==> config.mk <==
export PLATFORM = asap7
export DESIGN_NAME = stump_control_ws
export DESIGN_NICKNAME = d
export VERILOG_FILES = /design/src/rtl/stump_control_ws.sv
export SDC_FILE = /design/constraint.sdc
export NUM_CORES = 1
export LEC_CHECK = 0
export ABC_AREA = 0
export BUFFER_PORTS_ARGS = -buffer_cell BUFx2_ASAP7_75t_R
export CORE_MARGIN = 1
export CORE_UTILIZATION = 35
export CORNER = TC
export DETAILED_ROUTE_END_ITERATION = 16
export GPL_ROUTABILITY_DRIVEN = 1
export PLACE_DENSITY = 0.71
export RECOVER_POWER = 100
export SYNTH_ARGS = -nofsm -noshare
export SYNTH_HDL_FRONTEND = slang
export SYNTH_SLANG_ARGS = --single-unit
==> constraint.sdc <==
# times in ps, capacitances in fF
create_clock -name clk -period 350 [get_ports clk]
set_input_delay 70 -clock clk [delete_from_list [all_inputs] [get_ports clk]]
set_output_delay 70 -clock clk [all_outputs]
set_load 0.5 [all_outputs]
==> src/rtl/stump_control_ws.sv <==
// Multi-cycle Stump control unit with memory wait states and internal branch evaluation.
// Optional performance counters are enabled by defining STUMP_CTRL_PERF_EN.
module stump_control_ws #(
  parameter int MEM_WAIT = 0
`ifdef STUMP_CTRL_PERF_EN
  ,
  parameter int CNT_W    = 16
`endif
) (
  input  logic        clk,
  input  logic        rst,
  input  logic [15:0] ir,
  input  logic [3:0]  cc,
  input  logic        mem_ready,
  output logic        fetch,
  output logic        execute,
  output logic        memory,
  output logic        ir_en,
  output logic        ext_op,
  output logic        reg_write,
  output logic [2:0]  dest,
  output logic [2:0]  srcA,
  output logic [2:0]  srcB,
  output logic [1:0]  shift_op,
  output logic        opB_mux_sel,
  output logic [2:0]  alu_func,
  output logic        cc_en,
  output logic        mem_ren,
  output logic        mem_wen
`ifdef STUMP_CTRL_PERF_EN
  ,
  output logic [CNT_W-1:0] instr_count,
  output logic [CNT_W-1:0] stall_count
`endif
);

  typedef enum logic [1:0] {S_RST, FETCH, EXECUTE, MEMORY} state_t;

  localparam logic [3:0] WAIT_MAX = 4'(MEM_WAIT);

  state_t     state;
  logic [3:0] wait_cnt;
  logic       done;
  logic       taken;

  logic [2:0] op;
  logic       s_bit;
  logic       t_bit;
  logic [2:0] rd;
  logic [2:0] ra;
  logic [2:0] rb;
  logic [1:0] sh;
  logic [3:0] cond;

  assign op    = ir[15:13];
  assign s_bit = ir[12];
  assign t_bit = ir[11];
  assign rd    = ir[10:8];
  assign ra    = ir[7:5];
  assign rb    = ir[4:2];
  assign sh    = ir[1:0];
  assign cond  = ir[11:8];

  assign done = (wait_cnt == WAIT_MAX) && mem_ready;

  // The wait counter restarts whenever an access state is entered and holds at MEM_WAIT.
  always_ff @(posedge clk) begin
    if (!rst) begin
      state    <= S_RST;
      wait_cnt <= '0;
    end else begin
      case (state)
        S_RST: begin
          state    <= FETCH;
          wait_cnt <= '0;
        end
        FETCH: begin
          if (done) state <= EXECUTE;
          else if (wait_cnt != WAIT_MAX) wait_cnt <= wait_cnt + 4'd1;
        end
        EXECUTE: begin
          wait_cnt <= '0;
          state    <= (op == 3'd6) ? MEMORY : FETCH;
        end
        MEMORY: begin
          if (done) begin
            state    <= FETCH;
            wait_cnt <= '0;
          end else if (wait_cnt != WAIT_MAX) begin
            wait_cnt <= wait_cnt + 4'd1;
          end
        end
        default: begin
          state    <= S_RST;
          wait_cnt <= '0;
        end
      endcase
    end
  end

  always_comb begin
    taken = 1'b0;
    case (cond)
      4'h0: taken = 1'b1;
      4'h1: taken = 1'b0;
      4'h2: taken = !cc[0] && !cc[2];
      4'h3: taken = cc[0] || cc[2];
      4'h4: taken = !cc[0];
      4'h5: taken = cc[0];
      4'h6: taken = !cc[2];
      4'h7: taken = cc[2];
      4'h8: taken = !cc[1];
      4'h9: taken = cc[1];
      4'hA: taken = !cc[3];
      4'hB: taken = cc[3];
      4'hC: taken = (cc[3] == cc[1]);
      4'hD: taken = (cc[3] != cc[1]);
      4'hE: taken = !cc[2] && (cc[3] == cc[1]);
      4'hF: taken = cc[2] || (cc[3] != cc[1]);
      default: taken = 1'b0;
    endcase
  end

  always_comb begin
    fetch       = (state == FETCH);
    execute     = (state == EXECUTE);
    memory      = (state == MEMORY);
    ir_en       = 1'b0;
    ext_op      = 1'b0;
    reg_write   = 1'b0;
    dest        = 3'd0;
    srcA        = 3'd0;
    srcB        = 3'd0;
    shift_op    = 2'd0;
    opB_mux_sel = 1'b0;
    alu_func    = 3'd0;
    cc_en       = 1'b0;
    mem_ren     = 1'b0;
    mem_wen     = 1'b0;
    case (state)
      FETCH: begin
        mem_ren = 1'b1;
        srcA    = 3'd7;
        if (done) begin
          ir_en     = 1'b1;
          reg_write = 1'b1;
          dest      = 3'd7;
        end
      end
      EXECUTE: begin
        if (op == 3'd7) begin
          srcA        = 3'd7;
          opB_mux_sel = 1'b1;
          ext_op      = 1'b1;
          dest        = 3'd7;
          reg_write   = taken;
        end else begin
          srcA = ra;
          if (t_bit) begin
            opB_mux_sel = 1'b1;
          end else begin
            srcB     = rb;
            shift_op = sh;
          end
          // op 6 only forms the LD/ST address, so it writes neither a register nor flags.
          if (op != 3'd6) begin
            alu_func  = op;
            dest      = rd;
            reg_write = 1'b1;
            cc_en     = s_bit;
          end
        end
      end
      MEMORY: begin
        if (s_bit) begin
          mem_wen = 1'b1;
          srcB    = rd;
        end else begin
          mem_ren = 1'b1;
          if (done) begin
            reg_write = 1'b1;
            dest      = rd;
          end
        end
      end
      default: ;
    endcase
  end

`ifdef STUMP_CTRL_PERF_EN
  always_ff @(posedge clk) begin
    if (!rst) begin
      instr_count <= '0;
      stall_count <= '0;
    end else begin
      if (((state == EXECUTE) && (op != 3'd6)) || ((state == MEMORY) && done))
        instr_count <= instr_count + 1'b1;
      if (((state == FETCH) || (state == MEMORY)) && !done)
        stall_count <= stall_count + 1'b1;
    end
  end
`endif

endmodule

# Word level (Yosys, flattened, before mapping)
# Cells that the tools add are included.
[word_totals]
out_inout_bits = 24
ff_bits = 6
wordCells = 89
input_bits = 23
[op_classes]
n_eq_ne = 26
muxes = 45
n_reduce_logical = 15
n_addsub = 1
[op_table]
columns = ["operator", "count"]
rows = [
  ["$mux 3", 12],
  ["$eq 4x4->1 const B", 8],
  ["$eq 4x3->1 const B", 4],
  ["$mux 1", 16],
  ["$pmux 1 s16", 1],
  ["$mux 2", 6],
  ["$mux 4", 3],
  ["$pmux 3 s2", 2],
  ["$pmux 4 s3", 1],
  ["$pmux 3 s3", 1],
  ["$eq 4x2->1 const B", 2],
  ["$logic_not 4->1", 2],
  ["$pmux 2 s4", 1],
  ["$eq 3x3->1 const B", 2],
  ["$add 4x1->4 const B", 1],
  ["$eq 2x2->1 const B", 2],
  ["$eq 4x1->1 const B", 1],
  ["$logic_not 1->1", 4],
  ["$ne 2x1->1 const B", 2],
  ["$reduce_bool 4->1", 1],
  ["$logic_and 1x1->1", 3],
  ["$ne 3x3->1 const B", 1],
  ["$pmux 1 s3", 1],
  ["$eq 2x1->1 const B", 1],
  ["8 further kinds", 9],
]

# Logic depth before layout (Yosys ltp)
# Gate-level depths: netlist of the first run.
[logic_depth]
ltp_word = 5
mapped_depth = 6
depth_no_buf = 5

# Least setup slack after synthesis of the first run
# No wires, ideal clock.
[synth_path]
path_kind = "input port to output port"
start = "in ir[8]"
end = "out reg_write"
cell_stages = 6
slack_ps = 53.9
required_time_ps = 280.0
t_arrival_ps = 226.1
path_buffers = 1
path_cell_list = "BUFx6f INVx2 OA211x2 OA211x2 OR5x1 AND2x2"
[synth_between]
elab_chain_cells = 4
elab_cells_between_ends = 19
cone_classes = "eq/ne: 15; mux: 3; reduce/logical: 1"
[synth_lines]
columns = ["item", "line_no", "rtl"]
rows = [
  ["from (decl)", "12", "input logic [15:0] ir,"],
  ["$eq 4x4->1, or another cell as far along", "103", "case (cond)"],
  ["$pmux 1 s16 *", "103", ""],
  ["$mux 1 *", "151", "if (op == 3'd7) begin"],
  ["$pmux 1 s3 *", "140", "case (state)"],
  ["to (decl)", "20", "output logic reg_write,"],
]
# Mark *: on every way between the ends. The rest lies on a longest branch, timed or not.

# Worst setup path in the final report of the first run
[layout_path]
start = "in ir[9]"
end = "out reg_write"
# The elaborated chain is that of the path after synthesis.

==> results of run 1 <==
worst min-delay path by stage:
stage	start	end	slack, ps	cells after the start
6_report	rst	wait_cnt[1]	55	2
5_1_grt	rst	wait_cnt[1]	53	2
4_1_cts	rst	wait_cnt[1]	54	2
3_5_place_dp	wait_cnt[2]	wait_cnt[2]	70	2
3_3_place_gp	wait_cnt[2]	wait_cnt[2]	69	2
2_1_floorplan	wait_cnt[0]	wait_cnt[0]	67	1
Yosys cell counts:
master / instances
AND2x2: 10
AND3x1: 11
AND4x1: 4
AND5x1: 1
AO21x1: 9
AO221x1: 1
AO32x1: 5
AOI221x1: 1
AOI22x1: 1
BUFx2: 1
BUFx6f: 2
DFFHQNx1: 6
INVx1: 11
INVx2: 2
NAND2x1: 3
NOR2x1: 5
OA211x2: 5
OA21x2: 3
OAI21x1: 1
OR2x2: 5
OR3x1: 2
OR4x1: 1
OR5x1: 1
XNOR2x1: 1
XNOR2x2: 1
XOR2x2: 3
registers in the layout, indices dropped and copies added (netlist names):
| signal | count |
|---|---|
| wait_cnt | 4 |
| state | 2 |
power breakdown:
group	internal [mW]	switching [mW]	total, mW
Clock	0.00868	0.00696	0.0156
Sequential	0.0209	0.000682	0.0216
Combinational	0.0160	0.0129	0.0289
routing by layer:
metal	global-route usage [%]	share of wire, %	up-vias	routed length, um
M7	0	0	-	0
M6	0	0	0	0
M5	2.73	5.1	0	14
M4	2.61	13	15	36
M3	10.4	42	84	117
M2	14.6	39	554	108
M1	-	-	439	-
cell families (layout without fill, tap and decap cells):
kind of cell / Yosys count / count (layout) / synth area share [%]
DFF: 6 / 6 / 17.0
AOI/OAI and AO/OA: 26 / 26 / 27.9
buffers and inverters: 16 / 63 / 9.35
and+or+nand+nor: 43 / 43 / 37.8
xor gates and xnor gates: 5 / 5 / 7.93
metrics by stage:
step	worst slack, ps	utilization (%)	std cells	area [um^2]	power, mW
after detailed placement	9.24	52.8	178	14.5	0.0509
after floorplan	53.9	-	96	10.3	0.0394
after global placement	10.8	52.8	178	14.5	0.0506
final	8.27	53.8	181	14.8	0.0661
after CTS	6.91	53.6	181	14.7	0.0664
after global routing	0.362	53.8	181	14.8	0.0689
layout make-up:
type	instances	area share [%]
multi-input cells	74	51.8
repair buffers	47	23.3
flip-flops and latches	6	11.9
well taps	38	7.51
inverters	13	4.05
clock buffers	3	1.48
==> impl_results.rst, run 1 <==
.. list-table::
   :header-rows: 1

   * - Metric
     - Value
   * - Syn_nets
     - 119
   * - Master of the slowest instance on the critical path
     - OR5x1
   * - Register cell area after layout
     - 1.75 um^2
   * - Worst endpoint required time
     - 280 ps
   * - Initial standard-cell utilization of the core
     - 37.5%
   * - CP Cell Sequence
     - BUFx2 > BUFx3 > OA211x2 > OA211x2 > OR5x1 > AND2x2 > BUFx2
   * - Port Buf Inserts
     - 46
   * - Endpoint of the most critical register-to-register path
     - state[1]
   * - Worst-case clock skew
     - 1.42 ps
   * - TritonCTS sink count
     - 6
   * - Global-route usage over all layers
     - 6.17%
   * - Worst slew slack as a fraction of its limit
     - 83.5%
   * - Total inserted antenna cells
     - 0
   * - Reg-to-reg startpoint
     - wait_cnt[1]
   * - HPWL Detailed
     - 233 um
   * - Clock buffers created by TritonCTS
     - 3
   * - Clk Tree Root Cell
     - BUFx2
   * - Clock latency reported for the late side of the worst-skew pair
     - 35 ps
   * - Count of routing violations after the opening detailed-route iteration
     - 49
   * - Flip-flop and latch count after synthesis
     - 6
   * - Via count
     - 1092
   * - Clock-pin transition on the worst setup and hold timing paths
     - 12 ps
   * - Status
     - finished clean
   * - Post-synthesis instance area
     - 10.3 um^2
   * - Number of levels the H-tree was split into
     - 1
   * - CTS tree
     - built
   * - Mapped Avg Cell Area
     - 0.107 um^2
   * - Post-DR wirelength/cell
     - 1.52 um
   * - Count of maximum capacitance violations
     - 0
   * - Height of the die
     - 7.42 um
   * - Highest clock rate
     - 2930 MHz
   * - Worst-case register-to-register setup slack
     - 132 ps
   * - Power density over cell area
     - 4480 mW/mm^2
   * - Buffering stage count on the worst path with inverters included
     - 3
   * - Capturing element type of the critical path
     - output port
   * - Number of setup violations in the final report
     - 0
   * - Count of TritonRoute iterations in the first routing pass
     - 2
   * - Number of nets with antenna violations after detailed routing
     - 0
   * - Top cells by area in the synthesized netlist
     - DFFHQNx1, AND3x1, AND2x2
   * - Post-CTS setup buffer count
     - 0
   * - Post-CTS Resized
     - 0
   * - Core Region
     - 27.4 um^2
   * - Pin slew with the least headroom to its limit
     - 52.7 ps
   * - Horizontal die dimension
     - 7.42 um
   * - Largest fanout of any net on the critical path
     - 7
   * - Proportion of layout cells with a drive suffix above 1
     - 55.2%
   * - Layout-stage area growth over the synthesis result
     - 43.3%
   * - Residual DRC count
     - 0
   * - Yosys Warn Count
     - 1
   * - Fin Setup TNS
     - 0 ps
   * - Number of placed I/O pins
     - 47
   * - Wire length of the first global-routing pass
     - 459 um
   * - Crit path largest cell delay
     - 43 ps
   * - RSZ-0062 raised after global routing
     - false
   * - Min Hold Slack
     - 54.5 ps
   * - Overflow left after global routing
     - 0
   * - Final Critical Period
     - 342 ps
   * - Die Area
     - 55.1 um^2
   * - Via count of the first global-routing pass
     - 1000
   * - Total of fill cells in the finished design
     - 157
   * - Final GP Congestion
     - 0.500
   * - Crit path from
     - ir[9]
   * - Mapped Cells
     - 96
   * - Largest area contributor in the netlist
     - DFFHQNx1
   * - Period Utilization, post-route
     - 97.6%
   * - Number of cells on the critical path
     - 7
   * - Kind of cell with the highest combined delay on the critical path
     - buffers and inverters
   * - Standard-cell row count
     - 19
   * - Sequential cell area fraction in the yosys report
     - 17.0%
   * - Setup CP Type
     - input port to output port
   * - Pin count of the biggest net entering global routing
     - 14
   * - Post-layout net count
     - 168
   * - Data arrival time at the worst-slack endpoint
     - 272 ps
   * - Worst reg2reg path depth
     - 5
   * - Total routed wirelength
     - 276 um
   * - Via density
     - 6.03
   * - Number of failing hold endpoints at the final stage
     - 0
   * - Post-CTS Hold Buffers
     - 0
   * - Area taken by multi-input logic gates
     - 7.64 um^2
   * - Most frequent standard cell in the layout excluding fill and tap cells
     - BUFx2
   * - Synth unique cells
     - 26
   * - Highest-count cells in the layout ignoring fill and taps
     - BUFx2, INVx1, AND3x1
   * - Lkg Pwr
     - 13.4 nW
   * - Path category of the worst min-delay check
     - input port to register
   * - Peak supply drop
     - 1.67 mV
   * - Max-slew violation count
     - 0
   * - CP Launch Type
     - input port
   * - Bufs on Longest Clock Path
     - 2
   * - Capturing element of the worst setup path
     - reg_write
   * - Area share of the largest cell type after synthesis
     - 17.0%
Power figures use the tool's default switching activity.
==> inputs of run 2 (changes only) <==
Settings changed: CELL_PAD_IN_SITES_DETAIL_PLACEMENT set to 1, CELL_PAD_IN_SITES_GLOBAL_PLACEMENT set to 2, CORE_ASPECT_RATIO set to 0.75, CORE_UTILIZATION 35 to 24, PLACE_DENSITY 0.71 to 0.84.
==> impl_results.rst, run 2 (synthesis gave the netlist of run 1 again) <==
.. list-table::
   :header-rows: 1

   * - Metric
     - Value
   * - Status
     - finished clean
   * - Power density over cell area
     - 4500 mW/mm^2
   * - Number of cells on the critical path
     - 7
   * - Peak supply drop
     - 0.895 mV
   * - Final Critical Period
     - 342 ps
   * - Max-slew violation count
     - 0
   * - Total of fill cells in the finished design
     - 300
   * - Port Buf Inserts
     - 46
   * - Flip-flop count of the largest register, all copies and words added
     - 4
   * - Core Util, Final
     - 36.8%
   * - Die Area
     - 73.4 um^2
   * - Via count of the first global-routing pass
     - 1139
   * - Worst reg2reg path depth
     - 5
   * - Period Utilization, post-route
     - 97.6%
   * - Total power
     - 67.1 uW
   * - Master of the slowest instance on the critical path
     - OR5x1
   * - Post-CTS Resized
     - 0
   * - Register ranked first by flip-flop count
     - wait_cnt
   * - M4 Resource Use GR
     - 2.17%
   * - Pin count of the biggest net entering global routing
     - 14
   * - TritonCTS sink count
     - 6
   * - Capturing element type of the critical path
     - output port
   * - Worst slew slack as a fraction of its limit
     - 82.8%
   * - Kind of cell with the highest combined delay on the critical path
     - buffers and inverters
   * - Total inserted antenna cells
     - 0
   * - Registers with the most flip-flops
     - wait_cnt x4, state x2
   * - Post-DR wirelength/cell
     - 1.74 um
   * - Height of the die
     - 7.67 um
   * - Core Region
     - 40.5 um^2
   * - Fin Setup TNS
     - 0 ps
   * - Wire length of the first global-routing pass
     - 519 um
   * - Clock buffers created by TritonCTS
     - 3
   * - Clk Tree Root Cell
     - BUFx2
   * - Count of TritonRoute iterations in the first routing pass
     - 2
   * - Standard-cell row count
     - 20
   * - CP Launch Type
     - input port
   * - Non-Filler Cell Area, Final
     - 14.9 um^2
   * - Lkg Pwr
     - 13.6 nW
   * - Proportion of layout cells with a drive suffix above 1
     - 56.3%
   * - Highest-count cells in the layout ignoring fill and taps
     - BUFx2, AND3x1, INVx1
   * - Setup slack of the critical path after layout
     - 8.25 ps
   * - Path category of the worst min-delay check
     - input port to register
   * - Post-Place Worst Slack
     - 8.38 ps
   * - Clock latency reported for the late side of the worst-skew pair
     - 36 ps
   * - Number of nets with antenna violations after detailed routing
     - 0
   * - Buffering stage count on the worst path with inverters included
     - 3
   * - Via count
     - 1105
   * - Residual DRC count
     - 0
   * - Number of setup violations in the final report
     - 0
   * - Highest-utilization routing layer at the global route stage
     - M2
   * - Via density
     - 6.01
   * - Worst endpoint required time
     - 280 ps
   * - HPWL Detailed
     - 271 um
   * - Clock-pin transition on the worst setup and hold timing paths
     - 12 ps
   * - Horizontal die dimension
     - 9.56 um
   * - Post-layout net count
     - 169
   * - Cell area after placement
     - 14.6 um^2
   * - Total routed wirelength
     - 320 um
   * - Worst-case clock skew
     - 1.49 ps
   * - Crit path largest cell delay
     - 43 ps
   * - Global-route usage over all layers
     - 5.51%
   * - Layout-stage area growth over the synthesis result
     - 44.9%
   * - Cells on Worst Hold Path
     - 2
   * - Data arrival time at the worst-slack endpoint
     - 272 ps
   * - Count of maximum capacitance violations
     - 0
   * - Bufs on Longest Clock Path
     - 2
   * - Number of placed I/O pins
     - 47
   * - Post-CTS setup buffer count
     - 0
   * - Number of failing hold endpoints at the final stage
     - 0
   * - Pin slew with the least headroom to its limit
     - 55.2 ps
   * - Initial standard-cell utilization of the core
     - 25.4%
   * - CP Cell Sequence
     - BUFx2 > BUFx3 > OA211x2 > OA211x2 > OR5x1 > AND2x2 > BUFx2
   * - Overflow left after global routing
     - 0
   * - M3 usage
     - 10.4%
   * - Number of levels the H-tree was split into
     - 1
   * - Most frequent standard cell in the layout excluding fill and tap cells
     - BUFx2
   * - Setup CP Type
     - input port to output port
   * - CTS tree
     - built
   * - M2 Track Usage GR
     - 11.7%
   * - Post-CTS Hold Buffers
     - 0
   * - Count of routing violations after the opening detailed-route iteration
     - 13
   * - Highest clock rate
     - 2930 MHz
   * - Final GP Congestion
     - 0.512
   * - Largest fanout of any net on the critical path
     - 8
   * - RSZ-0062 raised after global routing
     - false
run 2: worst paths after layout:
check	from	end	slack, ps
max reg2reg	wait_cnt[1]	state[1]	129
min reg2reg	wait_cnt[0]	wait_cnt[0]	71
max	ir[9]	reg_write	8
min	rst	wait_cnt[1]	55
run 2: metal layers:
metal | vias up | share of wire, % | wire length, um
M2 | 567 | 40 | 128
M5 | 0 | 8.1 | 26
M3 | 67 | 43 | 136
M1 | 441 | - | -
M4 | 30 | 9.1 | 29
M7 | - | 0 | 0
M6 | 0 | 0 | 0
run 2: worst register-to-register path, delay by kind of cell (launching register included):
family | cells | stage delay (ps)
simple gates | 3 | 82
xor+xnor | 1 | 40
compound gates | 1 | 25
flops | 1 | 64
run 2: layout make-up:
type | count | area (um^2) | share of cell area [%]
multi-input cells | 74 | 7.64 | 51.2
well taps | 40 | 1.17 | 7.82
clock buffers | 3 | 0.219 | 1.47
repair buffers | 48 | 3.53 | 23.7
inverters | 13 | 0.612 | 4.11
flip-flops and latches | 6 | 1.75 | 11.7
run 2: report_power, final:
| group | switching [mW] | internal [mW] |
|---|---|---|
| clock network | 0.00717 | 0.00868 |
| registers | 0.000746 | 0.0209 |
| logic | 0.0133 | 0.0162 |
run 2: through the flow:
step | hold WS (ps) | instances
after floorplan | 67.0 | 96
after global placement | 68.5 | 181
after detailed placement | 71.3 | 181
after CTS | 54.9 | 184
after global routing | 54.4 | 184
final | 55.0 | 184
==> inputs of run 3 (changes only) <==
Settings changed: ABC_CLOCK_PERIOD_IN_PS set to 350, CORE_MARGIN 1 to 1.2, TNS_END_PERCENT set to 10.
==> impl_results.rst, run 3 (synthesis gave the netlist of run 1 again) <==
.. list-table::
   :header-rows: 1

   * - Metric
     - Value
   * - Peak supply drop
     - 0.784 mV
   * - Pin slew with the least headroom to its limit
     - 55.8 ps
   * - Clock-pin transition on the worst setup and hold timing paths
     - 12 ps
   * - Port Buf Inserts
     - 46
   * - Highest clock rate
     - 2920 MHz
   * - Number of placed I/O pins
     - 47
   * - Post-layout net count
     - 168
   * - Layout-stage area growth over the synthesis result
     - 44.1%
   * - Lkg Pwr
     - 13.5 nW
   * - Count of TritonRoute iterations in the first routing pass
     - 2
   * - Path category of the worst min-delay check
     - input port to register
   * - CTS tree
     - built
   * - Capturing element type of the critical path
     - output port
   * - Residual DRC count
     - 0
   * - Initial standard-cell utilization of the core
     - 25.4%
   * - Proportion of layout cells with a drive suffix above 1
     - 55.9%
   * - Register ranked first by flip-flop count
     - wait_cnt
   * - Post-Place Worst Slack
     - 7.62 ps
   * - Int Pwr
     - 45.6 uW
   * - Standard-cell row count
     - 20
   * - Switching power share of the total
     - 31.2%
   * - Worst reg2reg path depth
     - 5
   * - Setup slack of the critical path after layout
     - 7.96 ps
   * - Clock latency reported for the late side of the worst-skew pair
     - 35 ps
   * - Via count
     - 1094
   * - Proportion of power drawn by flip-flops and latches
     - 32.6%
   * - Post-DR wirelength/cell
     - 1.74 um
   * - RSZ-0062 raised after global routing
     - false
   * - Number of setup violations in the final report
     - 0
   * - Total routed wirelength
     - 319 um
   * - Cells on Worst Hold Path
     - 2
   * - Core Region
     - 40.5 um^2
   * - Highest-count cells in the layout ignoring fill and taps
     - BUFx2, AND3x1, INVx1
   * - Period Utilization, post-route
     - 97.7%
   * - Number of failing hold endpoints at the final stage
     - 0
   * - Via count of the first global-routing pass
     - 1180
   * - Switching power
     - 20.7 uW
   * - Overflow left after global routing
     - 0
   * - Largest fanout of any net on the critical path
     - 8
   * - Worst endpoint required time
     - 280 ps
   * - Worst-case clock skew
     - 1.73 ps
   * - Clock buffers created by TritonCTS
     - 3
   * - Final Critical Period
     - 342 ps
   * - HPWL Detailed
     - 276 um
   * - Clk Tree Root Cell
     - BUFx2
   * - Final GP Congestion
     - 0.489
   * - Via density
     - 5.98
   * - Launch point of the worst hold path
     - rst
   * - Most frequent standard cell in the layout excluding fill and tap cells
     - BUFx2
   * - Global-route usage over all layers
     - 4.88%
   * - Pin count of the biggest net entering global routing
     - 14
   * - Number of levels the H-tree was split into
     - 1
   * - Setup CP Type
     - input port to output port
   * - TritonCTS sink count
     - 6
   * - Post-CTS Hold Buffers
     - 0
   * - Crit path from
     - ir[9]
   * - Registers with the most flip-flops
     - wait_cnt x4, state x2
   * - Reg-to-reg startpoint
     - wait_cnt[1]
   * - Height of the die
     - 8.07 um
   * - Count of routing violations after the opening detailed-route iteration
     - 22
   * - Worst slew slack as a fraction of its limit
     - 82.6%
   * - Wire length of the first global-routing pass
     - 523 um
   * - Relative contribution of the clock network to total power
     - 23.4%
   * - Horizontal die dimension
     - 9.96 um
   * - Status
     - finished clean
   * - Fin Setup TNS
     - 0 ps
   * - Bufs on Longest Clock Path
     - 2
   * - Total inserted antenna cells
     - 0
   * - Flip-flop count of the largest register, all copies and words added
     - 4
   * - Max-slew violation count
     - 0
   * - Data arrival time at the worst-slack endpoint
     - 272 ps
   * - Gate power share
     - 44.0%
   * - Post-CTS setup buffer count
     - 0
   * - Count of maximum capacitance violations
     - 0
   * - Number of nets with antenna violations after detailed routing
     - 0
   * - Die Area
     - 80.4 um^2
   * - Power density over cell area
     - 4480 mW/mm^2
   * - Total of fill cells in the finished design
     - 284
   * - CP Launch Type
     - input port
run 3: changes by cell type in the layout (fill, tap and decap cells not counted):
cell and change:
BUFx3 -1
run 3: final cells by class:
type | instances | area [um^2] | area share [%]
Tap cell | 40 | 1.17 | 7.87
Timing Repair Buffer | 47 | 3.44 | 23.2
Inverter | 13 | 0.612 | 4.13
Clock buffer | 3 | 0.219 | 1.47
Multi-Input combinational cell | 74 | 7.64 | 51.5
Sequential cell | 6 | 1.75 | 11.8
run 3: power groups by stage:
stage          sequential [mW]  combinational (mW)  clock (mW)
6_report                0.0217              0.0292      0.0155
5_1_grt                 0.0217              0.0311      0.0168
4_1_cts                 0.0215              0.0294      0.0159
3_5_place_dp            0.0221              0.0293           0
3_3_place_gp            0.0220              0.0290           0
2_1_floorplan           0.0220              0.0174           0
run 3: worst max-delay path: stages:
cell	delay, ps
BUFx2	26
BUFx3	29
OA211x2	32
OA211x2	31
OR5x1	43
AND2x2	22
BUFx2	18
run 3: final timing paths:
| kind | slack (ps) | end |
|---|---|---|
| setup / recovery | 8 | reg_write |
| hold / removal | 56 | wait_cnt[1] |
| hold reg to reg | 71 | wait_cnt[2] |
| setup reg to reg | 130 | state[1] |
run 3: repair_timing:
action / CTS / global route
resized for setup: 0 / 2
endpoints found under the hold margin: 0 / 0
setup endpoints to repair: 0 / 6
run 3: per-stage QoR:
stage / hold WS (ps) / util (%) / cell area [um^2] / std cells / power [mW]
floorplan: 67.0 / - / 10.3 / 96 / 0.0394
global placement: 68.5 / 35.9 / 14.5 / 180 / 0.0510
detailed placement: 71.2 / 35.9 / 14.5 / 180 / 0.0513
CTS: 55.4 / 36.4 / 14.8 / 183 / 0.0668
global route: 55.1 / 36.6 / 14.8 / 183 / 0.0696
finish: 55.7 / 36.6 / 14.8 / 183 / 0.0664
run 3: layer usage:
metal  vias up  wire [um]  global-route usage, %
M3          70        136                   8.92
M6           0          0                      0
M1         440          -                      -
M5           0         30                   3.32
M4          28         28                   1.82
M7           -          0                      0
M2         556        124                   9.98
